==> config.mk <==
export PLATFORM = ihp-sg13g2
export DESIGN_NAME = haze_pass_controller_flat
export DESIGN_NICKNAME = d
export VERILOG_FILES = /design/src/rtl/haze_pass_controller_pkg.sv /design/src/rtl/haze_pass_controller_if.sv /design/src/rtl/haze_pass_controller_pixel_counter.sv /design/src/rtl/haze_pass_controller.sv /design/src/flat_wrapper.sv
export SDC_FILE = /design/constraint.sdc
export NUM_CORES = 1
export LEC_CHECK = 0
export ABC_AREA = 1
export BUFFER_PORTS_ARGS = -buffer_cell sg13g2_buf_4
export CAP_MARGIN = 20
export CORE_MARGIN = 20
export CORE_UTILIZATION = 55
export CTS_BUF_LIST = sg13g2_buf_4 sg13g2_buf_8
export CTS_CLUSTER_SIZE = 7
export DETAILED_ROUTE_END_ITERATION = 6
export GPL_TIMING_DRIVEN = 1
export PLACE_DENSITY = 0.76
export SLEW_MARGIN = 20
export SYNTH_ARGS = -nofsm -noshare
export SYNTH_HDL_FRONTEND = slang
export SYNTH_HIERARCHICAL = 1
export SYNTH_SLANG_ARGS = --single-unit
==> constraint.sdc <==
create_clock -name ACLK -period 1.8 [get_ports ACLK]
set_input_delay 0.09 -clock ACLK [delete_from_list [all_inputs] [get_ports ACLK]]
set_output_delay 0.09 -clock ACLK [all_outputs]
set_load 0.02 [all_outputs]
==> src/rtl/haze_pass_controller_pkg.sv <==
// Shared types and default geometry for the haze-removal pass controller.
package haze_ctrl_pkg;

  localparam int DEF_IMG_WIDTH  = 512;
  localparam int DEF_IMG_HEIGHT = 512;
  localparam int DEF_CNT_W      = 18;

  // Frame sequencing: statistics pass, ALE settle, correction pass, output drain.
  typedef enum logic [2:0] {
    IDLE,
    PASS1,
    ALE_WAIT,
    PASS2,
    DRAIN
  } state_t;

  // Coordinate width; a one-pixel dimension still gets a one-bit field.
  function automatic int coord_w(input int n);
    return (n > 1) ? $clog2(n) : 1;
  endfunction

endpackage

==> src/rtl/haze_pass_controller_if.sv <==
// Stream, datapath and ALE handshake bundle of the pass controller.
interface haze_pass_controller_if
  import haze_ctrl_pkg::*;
#(
  parameter int IMG_WIDTH  = DEF_IMG_WIDTH,
  parameter int IMG_HEIGHT = DEF_IMG_HEIGHT
);

  localparam int XW = coord_w(IMG_WIDTH);
  localparam int YW = coord_w(IMG_HEIGHT);

  logic          enable;
  logic          s_tvalid;
  logic          s_tlast;
  logic          s_tready;
  logic          dp_ready;
  logic          pass_sel;
  logic          ale_clear;
  logic          ale_finalize;
  logic          ale_valid;
  logic          m_tvalid;
  logic          m_tready;
  logic          m_tlast;
  logic [XW-1:0] pix_x;
  logic [YW-1:0] pix_y;
  logic          frame_done;
  logic          err_tlast;

  // Controller side.
  modport slave (
    input  enable, s_tvalid, s_tlast, dp_ready, ale_valid, m_tvalid, m_tready,
    output s_tready, pass_sel, ale_clear, ale_finalize, m_tlast, pix_x, pix_y,
           frame_done, err_tlast
  );

  // Environment side: source stream, datapath, ALE and sink.
  modport master (
    output enable, s_tvalid, s_tlast, dp_ready, ale_valid, m_tvalid, m_tready,
    input  s_tready, pass_sel, ale_clear, ale_finalize, m_tlast, pix_x, pix_y,
           frame_done, err_tlast
  );

endinterface

==> src/rtl/haze_pass_controller_pixel_counter.sv <==
// Raster position tracker: column, row and linear beat index of the next beat.
module pixel_counter #(
  parameter int WIDTH  = 4,
  parameter int HEIGHT = 4,
  parameter int CNT_W  = 4,
  parameter int XW     = 2,
  parameter int YW     = 2
) (
  input  logic             clk,
  input  logic             rst,
  input  logic             clear,
  input  logic             inc,
  output logic [XW-1:0]    x,
  output logic [YW-1:0]    y,
  output logic [CNT_W-1:0] count,
  output logic             at_last
);

  localparam int               TOTAL  = WIDTH * HEIGHT;
  localparam logic [XW-1:0]    X_LAST = XW'(WIDTH - 1);
  localparam logic [YW-1:0]    Y_LAST = YW'(HEIGHT - 1);
  localparam logic [CNT_W-1:0] C_LAST = CNT_W'(TOTAL - 1);

  assign at_last = (count == C_LAST);

  // Step the raster position per accepted beat; a clear wins over a same-cycle beat.
  always_ff @(posedge clk or posedge rst) begin
    if (rst) begin
      x     <= '0;
      y     <= '0;
      count <= '0;
    end else if (clear) begin
      x     <= '0;
      y     <= '0;
      count <= '0;
    end else if (inc) begin
      count <= at_last ? '0 : count + 1'b1;
      if (x == X_LAST) begin
        x <= '0;
        y <= (y == Y_LAST) ? '0 : y + 1'b1;
      end else begin
        x <= x + 1'b1;
      end
    end
  end

endmodule

==> src/rtl/haze_pass_controller.sv <==
// Two-pass frame sequencer: ALE statistics pass, then TE/SRSC correction pass.
// Frame length comes from the beat count; TLAST is only cross-checked.
// CNT_W must satisfy 2**CNT_W >= IMG_WIDTH*IMG_HEIGHT.
module haze_pass_controller
  import haze_ctrl_pkg::*;
#(
  parameter int IMG_WIDTH  = DEF_IMG_WIDTH,
  parameter int IMG_HEIGHT = DEF_IMG_HEIGHT,
  parameter int CNT_W      = DEF_CNT_W
) (
  input  logic                 ACLK,
  input  logic                 ARESET,
  haze_pass_controller_if.slave bus
);

  localparam int XW = coord_w(IMG_WIDTH);
  localparam int YW = coord_w(IMG_HEIGHT);

  state_t state_q, state_d;

  logic             s_ready;
  logic             pass_sel;
  logic             out_active;
  logic             in_beat;
  logic             out_beat;
  logic             in_clear;
  logic             out_clear;
  logic             clear_pulse_d, final_pulse_d, done_pulse_d;
  logic             ale_clear_q, ale_final_q, frame_done_q, err_tlast_q;

  logic [XW-1:0]    in_x, out_x;
  logic [YW-1:0]    in_y, out_y;
  logic [CNT_W-1:0] in_count, out_count;
  logic             in_at_last, out_at_last;
  logic             unused_cnt;

  // Per-state stream gating; s_tready follows dp_ready combinationally in PASS2.
  always_comb begin
    s_ready    = 1'b0;
    pass_sel   = 1'b0;
    out_active = 1'b0;
    unique case (state_q)
      PASS1:   s_ready = 1'b1;
      PASS2: begin
        s_ready    = bus.dp_ready;
        pass_sel   = 1'b1;
        out_active = 1'b1;
      end
      DRAIN: begin
        pass_sel   = 1'b1;
        out_active = 1'b1;
      end
      default: ;
    endcase
  end

  assign in_beat  = bus.s_tvalid & s_ready;
  assign out_beat = bus.m_tvalid & bus.m_tready & out_active;

  // Next-state logic plus the single-cycle strobes raised on each transition.
  // NOTE: every always_comb output gets a default before the case, otherwise
  // any path that skips an assignment infers a latch.
  always_comb begin
    state_d       = state_q;
    in_clear      = 1'b0;
    out_clear     = 1'b0;
    clear_pulse_d = 1'b0;
    final_pulse_d = 1'b0;
    done_pulse_d  = 1'b0;
    unique case (state_q)
      IDLE: begin
        if (bus.enable) begin
          state_d       = PASS1;
          in_clear      = 1'b1;
          clear_pulse_d = 1'b1;
        end
      end
      PASS1: begin
        if (in_beat && in_at_last) begin
          state_d       = ALE_WAIT;
          final_pulse_d = 1'b1;
        end
      end
      ALE_WAIT: begin
        if (bus.ale_valid) begin
          state_d   = PASS2;
          in_clear  = 1'b1;
          out_clear = 1'b1;
        end
      end
      PASS2: begin
        if (in_beat && in_at_last) begin
          // A zero-latency datapath can finish both sides in the same beat.
          if (out_beat && out_at_last) begin
            state_d      = IDLE;
            done_pulse_d = 1'b1;
          end else begin
            state_d = DRAIN;
          end
        end
      end
      DRAIN: begin
        if (out_beat && out_at_last) begin
          state_d      = IDLE;
          done_pulse_d = 1'b1;
        end
      end
      default: state_d = IDLE;
    endcase
  end

  // State register, registered strobes and the sticky TLAST cross-check.
  // NOTE: sequential state uses non-blocking assignments so every flop samples
  // pre-edge values regardless of statement order.
  always_ff @(posedge ACLK or posedge ARESET) begin
    if (ARESET) begin
      state_q      <= IDLE;
      ale_clear_q  <= 1'b0;
      ale_final_q  <= 1'b0;
      frame_done_q <= 1'b0;
      err_tlast_q  <= 1'b0;
    end else begin
      state_q      <= state_d;
      ale_clear_q  <= clear_pulse_d;
      ale_final_q  <= final_pulse_d;
      frame_done_q <= done_pulse_d;
      if (in_beat && (bus.s_tlast != in_at_last)) begin
        err_tlast_q <= 1'b1;
      end
    end
  end

  pixel_counter #(
    .WIDTH (IMG_WIDTH),
    .HEIGHT(IMG_HEIGHT),
    .CNT_W (CNT_W),
    .XW    (XW),
    .YW    (YW)
  ) u_in_cnt (
    .clk    (ACLK),
    .rst    (ARESET),
    .clear  (in_clear),
    .inc    (in_beat),
    .x      (in_x),
    .y      (in_y),
    .count  (in_count),
    .at_last(in_at_last)
  );

  pixel_counter #(
    .WIDTH (IMG_WIDTH),
    .HEIGHT(IMG_HEIGHT),
    .CNT_W (CNT_W),
    .XW    (XW),
    .YW    (YW)
  ) u_out_cnt (
    .clk    (ACLK),
    .rst    (ARESET),
    .clear  (out_clear),
    .inc    (out_beat),
    .x      (out_x),
    .y      (out_y),
    .count  (out_count),
    .at_last(out_at_last)
  );

  // Only the end-of-frame flag of the output tracker and the input raster are consumed.
  assign unused_cnt = ^{in_count, out_x, out_y, out_count};

  assign bus.s_tready     = s_ready;
  assign bus.pass_sel     = pass_sel;
  assign bus.ale_clear    = ale_clear_q;
  assign bus.ale_finalize = ale_final_q;
  assign bus.m_tlast      = out_active & out_at_last;
  assign bus.pix_x        = in_x;
  assign bus.pix_y        = in_y;
  assign bus.frame_done   = frame_done_q;
  assign bus.err_tlast    = err_tlast_q;

endmodule
==> src/flat_wrapper.sv <==
// flat-port wrapper written by rule: the top's interface ports become plain ports
module haze_pass_controller_flat import haze_ctrl_pkg::*;
#(
  parameter int IMG_WIDTH  = DEF_IMG_WIDTH,
  parameter int IMG_HEIGHT = DEF_IMG_HEIGHT,
  parameter int CNT_W      = DEF_CNT_W
)
  (ACLK, ARESET, bus_enable, bus_s_tvalid, bus_s_tlast, bus_dp_ready, bus_ale_valid, bus_m_tvalid, bus_m_tready, bus_s_tready, bus_pass_sel, bus_ale_clear, bus_ale_finalize, bus_m_tlast, bus_pix_x, bus_pix_y, bus_frame_done, bus_err_tlast);
  haze_pass_controller_if #(.IMG_WIDTH(IMG_WIDTH), .IMG_HEIGHT(IMG_HEIGHT)) bus_i ();
  input  logic ACLK;
  input  logic ARESET;
  input wire logic [$bits(bus_i.enable)-1:0] bus_enable;
  input wire logic [$bits(bus_i.s_tvalid)-1:0] bus_s_tvalid;
  input wire logic [$bits(bus_i.s_tlast)-1:0] bus_s_tlast;
  input wire logic [$bits(bus_i.dp_ready)-1:0] bus_dp_ready;
  input wire logic [$bits(bus_i.ale_valid)-1:0] bus_ale_valid;
  input wire logic [$bits(bus_i.m_tvalid)-1:0] bus_m_tvalid;
  input wire logic [$bits(bus_i.m_tready)-1:0] bus_m_tready;
  output wire logic [$bits(bus_i.s_tready)-1:0] bus_s_tready;
  output wire logic [$bits(bus_i.pass_sel)-1:0] bus_pass_sel;
  output wire logic [$bits(bus_i.ale_clear)-1:0] bus_ale_clear;
  output wire logic [$bits(bus_i.ale_finalize)-1:0] bus_ale_finalize;
  output wire logic [$bits(bus_i.m_tlast)-1:0] bus_m_tlast;
  output wire logic [$bits(bus_i.pix_x)-1:0] bus_pix_x;
  output wire logic [$bits(bus_i.pix_y)-1:0] bus_pix_y;
  output wire logic [$bits(bus_i.frame_done)-1:0] bus_frame_done;
  output wire logic [$bits(bus_i.err_tlast)-1:0] bus_err_tlast;
  assign bus_i.enable = bus_enable;
  assign bus_i.s_tvalid = bus_s_tvalid;
  assign bus_i.s_tlast = bus_s_tlast;
  assign bus_i.dp_ready = bus_dp_ready;
  assign bus_i.ale_valid = bus_ale_valid;
  assign bus_i.m_tvalid = bus_m_tvalid;
  assign bus_i.m_tready = bus_m_tready;
  assign bus_s_tready = bus_i.s_tready;
  assign bus_pass_sel = bus_i.pass_sel;
  assign bus_ale_clear = bus_i.ale_clear;
  assign bus_ale_finalize = bus_i.ale_finalize;
  assign bus_m_tlast = bus_i.m_tlast;
  assign bus_pix_x = bus_i.pix_x;
  assign bus_pix_y = bus_i.pix_y;
  assign bus_frame_done = bus_i.frame_done;
  assign bus_err_tlast = bus_i.err_tlast;
  haze_pass_controller #(.IMG_WIDTH(IMG_WIDTH), .IMG_HEIGHT(IMG_HEIGHT), .CNT_W(CNT_W)) u_core (.ACLK(ACLK), .ARESET(ARESET), .bus(bus_i));
endmodule
==> results of run 1 <==
==> path summary, 6_finish.rpt <==
path                                           startpoint                         to  slack, ns
worst max-delay path                    u_core/state_q[1]       u_core/u_in_cnt/y[3]       0.19
worst min-delay path                               ARESET  u_core/u_out_cnt/count[8]       0.03
worst max register to register          u_core/state_q[1]       u_core/u_in_cnt/y[3]       0.19
worst min register to register  u_core/u_in_cnt/count[15]  u_core/u_in_cnt/count[15]       0.29
max in group asynchronous                          ARESET       u_core/u_in_cnt/y[5]       1.27
min in group ACLK                            bus_m_tvalid      u_core/bus.frame_done       0.04
==> cells in the final DEF (no fill, tap or decap) <==
cell and count:
nor3_1 29, dfrbpq_1 61, o21ai_1 17, nand4_1 9, dlygate4sd3_1 3, nor2b_2 2, nand3_1 18, inv_1 59
nor3_2 5, a21oi_1 14, a21o_1 1, nor2_1 48, nor4_1 2, xnor2_1 1, nand2_2 9, and2_1 3
xor2_1 1, buf_8 16, inv_2 2, buf_4 34, nand2_1 61, buf_1 18, inv_4 1, nor2b_1 14
and3_1 1, nand2b_1 3, nor2_2 8, inv_8 1
==> critical path, stage by stage, from the launching register on <==
cell and delay (ns):
dfrbpq_1 0.24, inv_1 0.07, nor2_1 0.05, nor2_2 0.07, nand2_1 0.06, inv_1 0.09
nand3_1 0.17, nor3_2 0.15, nand2_2 0.09, nor2_2 0.09, nand2_2 0.06, nand2_2 0.07
inv_4 0.05, buf_1 0.12, o21ai_1 0.10
==> stage by stage <==
stage                     area, um2  setup WS [ns]  std cells  total power, W   TNS [ns]
after global placement         6075         0.2664        416        0.002985          0
after detailed placement       6075         0.1837        416        0.003005          0
after CTS                      6516         0.1638        438        0.004050          0
after global routing           6550      -0.005739        441        0.004202  -0.007558
final                          6550         0.1942        441        0.004027          0
after floorplan                5547         0.3395        374        0.002757          0
==> registers in the layout (all words and copies together), names as in the netlist <==
signal,cells
u_core/bus.err_tlast,1
u_core/bus.frame_done,1
u_core/u_in_cnt/y,9
u_core/u_out_cnt/count,18
u_core/bus.ale_clear,1
u_core/u_in_cnt/x,9
u_core/state_q,3
u_core/u_in_cnt/count,18
u_core/bus.ale_finalize,1
==> power by group through the flow <==
| stage | combinational [W] | clock (W) | sequential (W) |
|---|---|---|---|
| floorplan | 0.000462 | 0 | 0.00230 |
| global placement | 0.000699 | 0 | 0.00229 |
| detailed placement | 0.000711 | 0 | 0.00229 |
| CTS | 0.000719 | 0.00106 | 0.00227 |
| global route | 0.000799 | 0.00111 | 0.00229 |
| finish | 0.000716 | 0.00104 | 0.00227 |
==> timing repair <==
item,in CTS,in global routing
hold endpoints to repair,2,1
setup buffers,0,2
endpoints found under the setup margin,0,4
hold buffers,2,1
resized for setup,0,1
==> area by class of cell <==
cell class / instances / share of cell area
inverters: 60 / 0.05319
clock buffers: 17 / 0.05983
clock inverters: 3 / 0.002493
multi-input cells: 246 / 0.3277
flip-flops and latches: 61 / 0.4562
repair buffers: 54 / 0.1006
==> layer usage <==
| metal | track usage | share of wire | up-vias |
|---|---|---|---|
| Metal5 | 0 | 0.00058 | - |
| Metal4 | 0 | 0.017 | 2 |
| Metal3 | 0.1023 | 0.44 | 33 |
| Metal2 | 0.1600 | 0.55 | 1079 |
| Metal1 | - | - | 1371 |
==> reports/results.txt, run 1 <==
P per Cell Area -> 614.9 nW/um2
WL final -> 8627 um
Syn-to-layout area delta -> 18.09%
Pint -> 0.003130 W
WP data required -> 2.00 ns
footprint of the multi-input gates -> 2146 um2
final core occ -> 0.6942
Remaining Overflow, GRT -> 0
Metal4 routed WL -> 146 um
clock insertion delay at the later pin of the skew report -> 0.33 ns
Seq. cell area -> 2988 um2
Synth Instances -> 374
final period utilization -> 0.8921
critical path arrival -> 1.80 ns
vias in the first global route -> 2508
crit path launch type -> flip-flop
first-pass GRT wire length -> 14280 um
minimum clock period -> 1.606 ns
Post-DP HPWL -> 6791 um
Synth Warn # -> 6
number of slew-limit violations in the final report -> 0
Avg WL per Cell -> 19.56 um
Fin. Hold Viols -> 0
clock skew -> 0.001845 ns
detailed-route via count -> 2485
violated checks -> fanout limit
Root Buffer -> buf_4
starting density of the core -> 0.5879
WL Metal2 -> 4712 um
Iter 0 DRT Violations -> 94
share of cells above drive strength 1 -> 0.1769
number of H-tree levels -> 4
Final setup violation count -> 0
DR vias/cell -> 5.635
Max Fclk -> 0.6227 GHz
clock share of power -> 0.257
worst vdd ir -> 4.466 mV
Hold Path Class -> in -> async
Total GRT Usage -> 0.06380
Final GP Congestion -> 0.5153
Hold Slack -> 0.02691 ns
Row Count -> 25
Die ar. -> 19720 um2
Max-slew headroom -> 0.8654
Fill cells -> 448
Mapped Nets -> 383
P_sw -> 0.0008973 W
CTS tree -> built
max cap viols -> 0
leak pwr -> 222.1 nW
largest net degree at the start of global routing -> 17
Mapped Area -> 5547 um2
initial antenna violation count -> 0
Die W -> 140.4 um
Comb pwr share -> 0.178
max-fanout violation count -> 1
number of buffers created by CTS -> 17
tap cells -> 0
Worst-path clk slew -> 0.03 ns
Worst Path Max Fanout -> 8
Slew @ Worst Pin -> 0.3376 ns
Avg Cell Area, Syn -> 14.83 um2
PortBufs -> 33
DIE HEIGHT -> 140.4 um
CTS Sinks -> 61
status -> finished with violations
DRC -> 0
Pre-antenna DRT Iters -> 4
number of I/O pins -> 34
capturing element type of the critical path -> flip-flop
core area -> 9435 um2
reg2reg path depth -> 14
diode count -> 0
sequential power share -> 0.565
sw frac -> 0.2228
Layout Nets -> 449
clk buf depth -> 2
Setup CP Type -> reg -> reg
Metal3 WL -> 3763 um
antenna viol nets, final -> 0
Note: power is estimated with default switching activity, not from simulation.
==> run 2, diff against run 1 <==
--- a/config.mk
+++ b/config.mk
@@ -8,13 +8,15 @@
 export ABC_AREA = 1
 export BUFFER_PORTS_ARGS = -buffer_cell sg13g2_buf_4
 export CAP_MARGIN = 20
+export CELL_PAD_IN_SITES_DETAIL_PLACEMENT = 0
+export CELL_PAD_IN_SITES_GLOBAL_PLACEMENT = 1
 export CORE_MARGIN = 20
-export CORE_UTILIZATION = 55
+export CORE_UTILIZATION = 49
 export CTS_BUF_LIST = sg13g2_buf_4 sg13g2_buf_8
 export CTS_CLUSTER_SIZE = 7
 export DETAILED_ROUTE_END_ITERATION = 6
 export GPL_TIMING_DRIVEN = 1
-export PLACE_DENSITY = 0.76
+export PLACE_DENSITY_LB_ADDON = 0.1
 export SLEW_MARGIN = 20
 export SYNTH_ARGS = -nofsm -noshare
 export SYNTH_HDL_FRONTEND = slang
==> run 2 against run 1 <==
The flow still finishes with violations (fanout limit). Via count increased by 1.4%. Worst hold slack got worse by 0.0078 ns. Clock power about the same. Critical endpoint unchanged. Sequential share of layout area decreased by 0.12 points. Non-clock buffer count increased by 1. Clock skew increased by 0.0021 ns. Register-to-register slack about the same.
==> reports/results.txt, run 2 (same netlist as run 1, synthesis figures left out) <==
number of H-tree levels -> 4
Hold Path Class -> in -> async
Root Buffer -> buf_4
share of cells above drive strength 1 -> 0.1833
initial antenna violation count -> 0
tap cells -> 0
CTS Sinks -> 61
Final setup violation count -> 0
Avg WL per Cell -> 19.72 um
detailed-route via count -> 2520
Die ar. -> 21430 um2
Iter 0 DRT Violations -> 70
Max Fclk -> 0.6238 GHz
Max-slew headroom -> 0.9093
DRC -> 0
Fin. Hold Viols -> 0
Pre-antenna DRT Iters -> 4
violated checks -> fanout limit
number of buffers created by CTS -> 17
Setup CP Type -> reg -> reg
reg2reg path depth -> 14
Largest regs -> u_core/u_in_cnt/count: 18 flops, u_core/u_out_cnt/count: 18 flops
status -> finished with violations
core area -> 10830 um2
DR vias/cell -> 5.701
Remaining Overflow, GRT -> 0
Worst Path Max Fanout -> 8
CP max stage delay -> 0.21 ns
Post-DP HPWL -> 6678 um
antenna viol nets, final -> 0
critical path arrival -> 1.80 ns
DIE HEIGHT -> 146.4 um
Place WS -> 0.1678 ns
WL final -> 8716 um
leak pwr -> 300.9 nW
minimum clock period -> 1.603 ns
clock skew -> 0.003899 ns
PortBufs -> 33
commonest non-fill, non-tap cell in the layout -> nand2_1
clk buf depth -> 2
clock insertion delay at the later pin of the skew report -> 0.33 ns
Row Count -> 27
Die W -> 146.4 um
final core occ -> 0.6070
number of slew-limit violations in the final report -> 0
fin worst setup slack -> 0.1968 ns
Hold Slack -> 0.01906 ns
crit path launch type -> flip-flop
max-fanout violation count -> 1
diode count -> 0
capturing element type of the critical path -> flip-flop
vias in the first global route -> 2613
Slew @ Worst Pin -> 0.2275 ns
Crit path top cell by count -> nand2_2
WP data required -> 2.00 ns
first-pass GRT wire length -> 14470 um
P per Cell Area -> 614.6 nW/um2
number of I/O pins -> 34
Worst-path clk slew -> 0.03 ns
setup TNS -> 0 ns
largest net degree at the start of global routing -> 17
Final GP Congestion -> 0.5003
starting density of the core -> 0.5123
Fill cells -> 594
CTS tree -> built
worst vdd ir -> 10.78 mV
max cap viols -> 0
commonest cells after routing, fill and taps aside -> nand2_1, dfrbpq_1, inv_1
Layout Nets -> 450
Syn-to-layout area delta -> 18.48%
Total GRT Usage -> 0.05925
cells along the critical path -> inv_8, nand2_2, nor2_2, nand2_1, inv_1, nand3_1, nor3_2, nand2_2, nor2_2, nand2_2, nand2_2, inv_4, buf_2, o21ai_1
unrepaired setup endpoints after global routing -> false
slowest CP cell -> dfrbpq_1
final period utilization -> 0.8906
[run 2: changes by cell type in the layout (fill, tap and decap cells not counted)]
cell,before,now
buf_1,18,17
buf_2,0,1
buf_4,34,35
dfrbpq_1,61,60
dfrbpq_2,0,1
nor2_1,48,49
nor2_2,8,7
nor3_1,29,28
nor3_2,5,6
[run 2: final timing paths]
check	start	endpoint	slack, ns
hold / removal	ARESET	u_core/u_out_cnt/count[3]	0.02
max in group asynchronous	ARESET	u_core/u_in_cnt/count[11]	1.25
hold reg to reg	u_core/bus.err_tlast	u_core/bus.err_tlast	0.28
min in group ACLK	bus_m_tvalid	u_core/bus.frame_done	0.03
setup reg to reg	u_core/state_q[2]	u_core/u_in_cnt/y[3]	0.20
setup / recovery	u_core/state_q[2]	u_core/u_in_cnt/y[3]	0.20
[run 2: power by group]
group | total [W] | switching, W | internal (W)
clock | 0.00106 | 0.000381 | 0.000674
sequential | 0.00227 | 0.000116 | 0.00216
combinational | 0.000711 | 0.000409 | 0.000301
[run 2: final cells by class]
cell class,count,area [um2],area share
clock inverter,3,16.33,0.002485
multi-input combinational,246,2150,0.3272
inverter,60,348.4,0.05301
timing repair buffer,55,675.0,0.1027
sequential,61,2990,0.4550
clock buffer,17,391.9,0.05964
[run 2: metrics by stage]
| stage | power [W] | instance area [um2] | cells |
|---|---|---|---|
| final | 0.004039 | 6572 | 442 |
| after global routing | 0.004226 | 6572 | 442 |
| after CTS | 0.004064 | 6516 | 438 |
| after detailed placement | 0.003004 | 6075 | 416 |
| after floorplan | 0.002757 | 5547 | 374 |
| after global placement | 0.002988 | 6075 | 416 |
[run 2: critical path, delay by kind of cell, from the launching register on]
| kind | cells | cell delay [ns] |
|---|---|---|
| flops | 1 | 0.21 |
| buf+inv | 4 | 0.29 |
| compound gates | 1 | 0.10 |
| simple gates | 9 | 0.86 |
[run 2: metal layers]
layer | share of wire | vias to the layer above | track usage | routed length, um
Metal5 | 0.00046 | - | 0 | 4
Metal4 | 0.012 | 2 | 0 | 101
Metal3 | 0.48 | 30 | 0.1028 | 4202
Metal2 | 0.51 | 1118 | 0.1381 | 4407
Metal1 | - | 1370 | - | -
[run 2: what timing repair did]
action | 4_1_cts | 5_1_grt
resized for setup | 0 | 3
setup endpoints to repair | 0 | 6
endpoints found under the hold margin | 2 | 1
hold buffers | 2 | 1
setup buffers | 0 | 3
==> run 3, diff against run 2 <==
--- a/config.mk
+++ b/config.mk
@@ -10,6 +10,7 @@
 export CAP_MARGIN = 20
 export CELL_PAD_IN_SITES_DETAIL_PLACEMENT = 0
 export CELL_PAD_IN_SITES_GLOBAL_PLACEMENT = 1
+export CORE_ASPECT_RATIO = 1.1
 export CORE_MARGIN = 20
 export CORE_UTILIZATION = 49
 export CTS_BUF_LIST = sg13g2_buf_4 sg13g2_buf_8
==> constraint.sdc (replaced) <==
create_clock -name ACLK -period 1.8 [get_ports ACLK]
set_input_delay 0.09 -clock ACLK [delete_from_list [all_inputs] [get_ports ACLK]]
set_output_delay 0.09 -clock ACLK [all_outputs]
set_load 0.01 [all_outputs]
==> run 3 against run 2 <==
The run still ends with fanout limit unresolved. Critical endpoint is now u_core/u_out_cnt/count[14]. Via count is 1.8% lower. Die area about the same. Sequential cell count stayed put. Sequential power barely moved. Clock skew increased by 0.0011 ns. Clock power barely moved. Cell area decreased by 0.39%. Largest power group unchanged. Register-to-register slack better by 0.03 ns.
==> reports/results.txt, run 3 (same netlist as run 1, synthesis figures left out) <==
status -> finished with violations
violated checks -> fanout limit
Die W -> 141.4 um
Remaining Overflow, GRT -> 0
WP data required -> 2.01 ns
CP max stage delay -> 0.24 ns
CP Buf/Inv Count -> 1
setup TNS -> 0 ns
fin worst setup slack -> 0.2232 ns
Hold Path Class -> in -> reg
Largest regs -> u_core/u_in_cnt/count: 18 flops, u_core/u_out_cnt/count: 18 flops
clock skew -> 0.005024 ns
number of buffers created by CTS -> 17
Pre-antenna DRT Iters -> 4
core area -> 10720 um2
Row Count -> 28
Metal3 WL -> 3448 um
share of cells above drive strength 1 -> 0.1773
number of I/O pins -> 34
largest net degree at the start of global routing -> 17
Worst Path Max Fanout -> 8
final core occ -> 0.6107
DIE HEIGHT -> 151.6 um
PortBufs -> 33
detailed-route via count -> 2475
DR vias/cell -> 5.625
clk buf depth -> 2
number of slew-limit violations in the final report -> 0
Critical R2R Launch -> u_core/state_q[1]
slowest CP cell -> dfrbpq_1
post_cts resized -> 0
P per Cell Area -> 610.1 nW/um2
Slew @ Worst Pin -> 0.3483 ns
Syn-to-layout area delta -> 18.02%
minimum clock period -> 1.577 ns
starting density of the core -> 0.5174
max cap viols -> 0
Place WS -> 0.1942 ns
WL Metal2 -> 5251 um
CTS Sinks -> 61
Root Buffer -> buf_4
Final GP Congestion -> 0.4698
Fin. Hold Viols -> 0
critical path arrival -> 1.79 ns
Max-slew headroom -> 0.8611
leak pwr -> 301.7 nW
Total GRT Usage -> 0.05968
CTS tree -> built
Avg WL per Cell -> 19.97 um
vias in the first global route -> 2447
Crit path max-delay family -> simple AND/OR/NAND/NOR gates
Final setup violation count -> 0
first-pass GRT wire length -> 14320 um
Layout Cells excl Fill -> 440
Die ar. -> 21440 um2
Post-DP HPWL -> 6689 um
Max Fclk -> 0.6342 GHz
final period utilization -> 0.8760
Setup crit start -> u_core/state_q[1]
number of H-tree levels -> 4
Iter 0 DRT Violations -> 96
WL final -> 8787 um
Worst-path clk slew -> 0.03 ns
initial antenna violation count -> 0
unrepaired setup endpoints after global routing -> false
Layout Nets -> 448
antenna viol nets, final -> 0
worst vdd ir -> 4.984 mV
Metal4 routed WL -> 86 um
clock insertion delay at the later pin of the skew report -> 0.33 ns
cells along the critical path -> nor3_1, nor2_2, nor2_1, nand3_1, buf_4, nor3_2, nand3_1, nor2b_1, nor2b_1, nor2_2
max-fanout violation count -> 1
commonest cells after routing, fill and taps aside -> nand2_1, dfrbpq_1, inv_1
tap cells -> 0
DP Cell Count -> 416
DRC -> 0
capturing element type of the critical path -> flip-flop
min-delay src -> bus_ale_valid
diode count -> 0
Setup CP Type -> reg -> reg
crit path launch type -> flip-flop
-- run 3: cell count changes in the layout (fill, tap and decap cells not counted) --
cell,before,now
nor3_2,6,5
dfrbpq_2,1,0
dfrbpq_1,60,61
nor3_1,28,29
buf_2,1,0
buf_1,17,16
-- run 3: power breakdown --
part	total (W)	internal [W]	switching, W
Combinational	0.000673	0.000297	0.000376
Clock	0.00105	0.000673	0.000377
Sequential	0.00227	0.00215	0.000116
Total	0.00399	0.00312	0.000869
-- run 3: worst paths after layout --
check | to | slack, ns | depth (start not counted)
min reg2reg | u_core/bus.err_tlast | 0.29 | 1
max reg2reg | u_core/u_out_cnt/count[14] | 0.22 | 10
min | u_core/state_q[2] | 0.04 | 5
min in group asynchronous | u_core/u_in_cnt/count[0] | 0.08 | 2
max | u_core/u_out_cnt/count[14] | 0.22 | 10
max in group asynchronous | u_core/u_in_cnt/count[3] | 1.26 | 4
-- run 3: per-stage QoR --
stage | cell area (um2) | hold slack (ns) | total power, W
final | 6546 | 0.04461 | 0.003994
after global routing | 6546 | 0.02760 | 0.004182
after CTS | 6516 | 0.004427 | 0.004036
after detailed placement | 6075 | 0.2809 | 0.002969
after global placement | 6075 | 0.2787 | 0.002961
after floorplan | 5547 | 0.1925 | 0.002724
-- run 3: layout make-up --
type | count | area (um2)
clock inverters | 3 | 16.33
multi-input cells | 246 | 2143
flip-flops and latches | 61 | 2988
inverters | 60 | 348.4
clock buffers | 17 | 391.9
fillers | 554 | 4173
repair buffers | 53 | 658.6
-- run 3: worst min-delay path, delay by kind of cell --
kind	cells	cell delay [ns]
simple gates	4	0.19
buf+inv	1	0.06
-- run 3: repair_timing --
item                                   4_1_cts  5_1_grt
endpoints found under the hold margin        2        1
setup buffers                                0        1
setup endpoints to repair                    0        1
hold buffers                                 2        1
-- run 3: layer usage --
layer   share of wire  GRT usage  vias to the layer above
Metal5              0          0                        -
Metal4         0.0098          0                        0
Metal3           0.39    0.08696                       22
Metal2           0.60     0.1595                     1086
Metal1              -          -                     1367
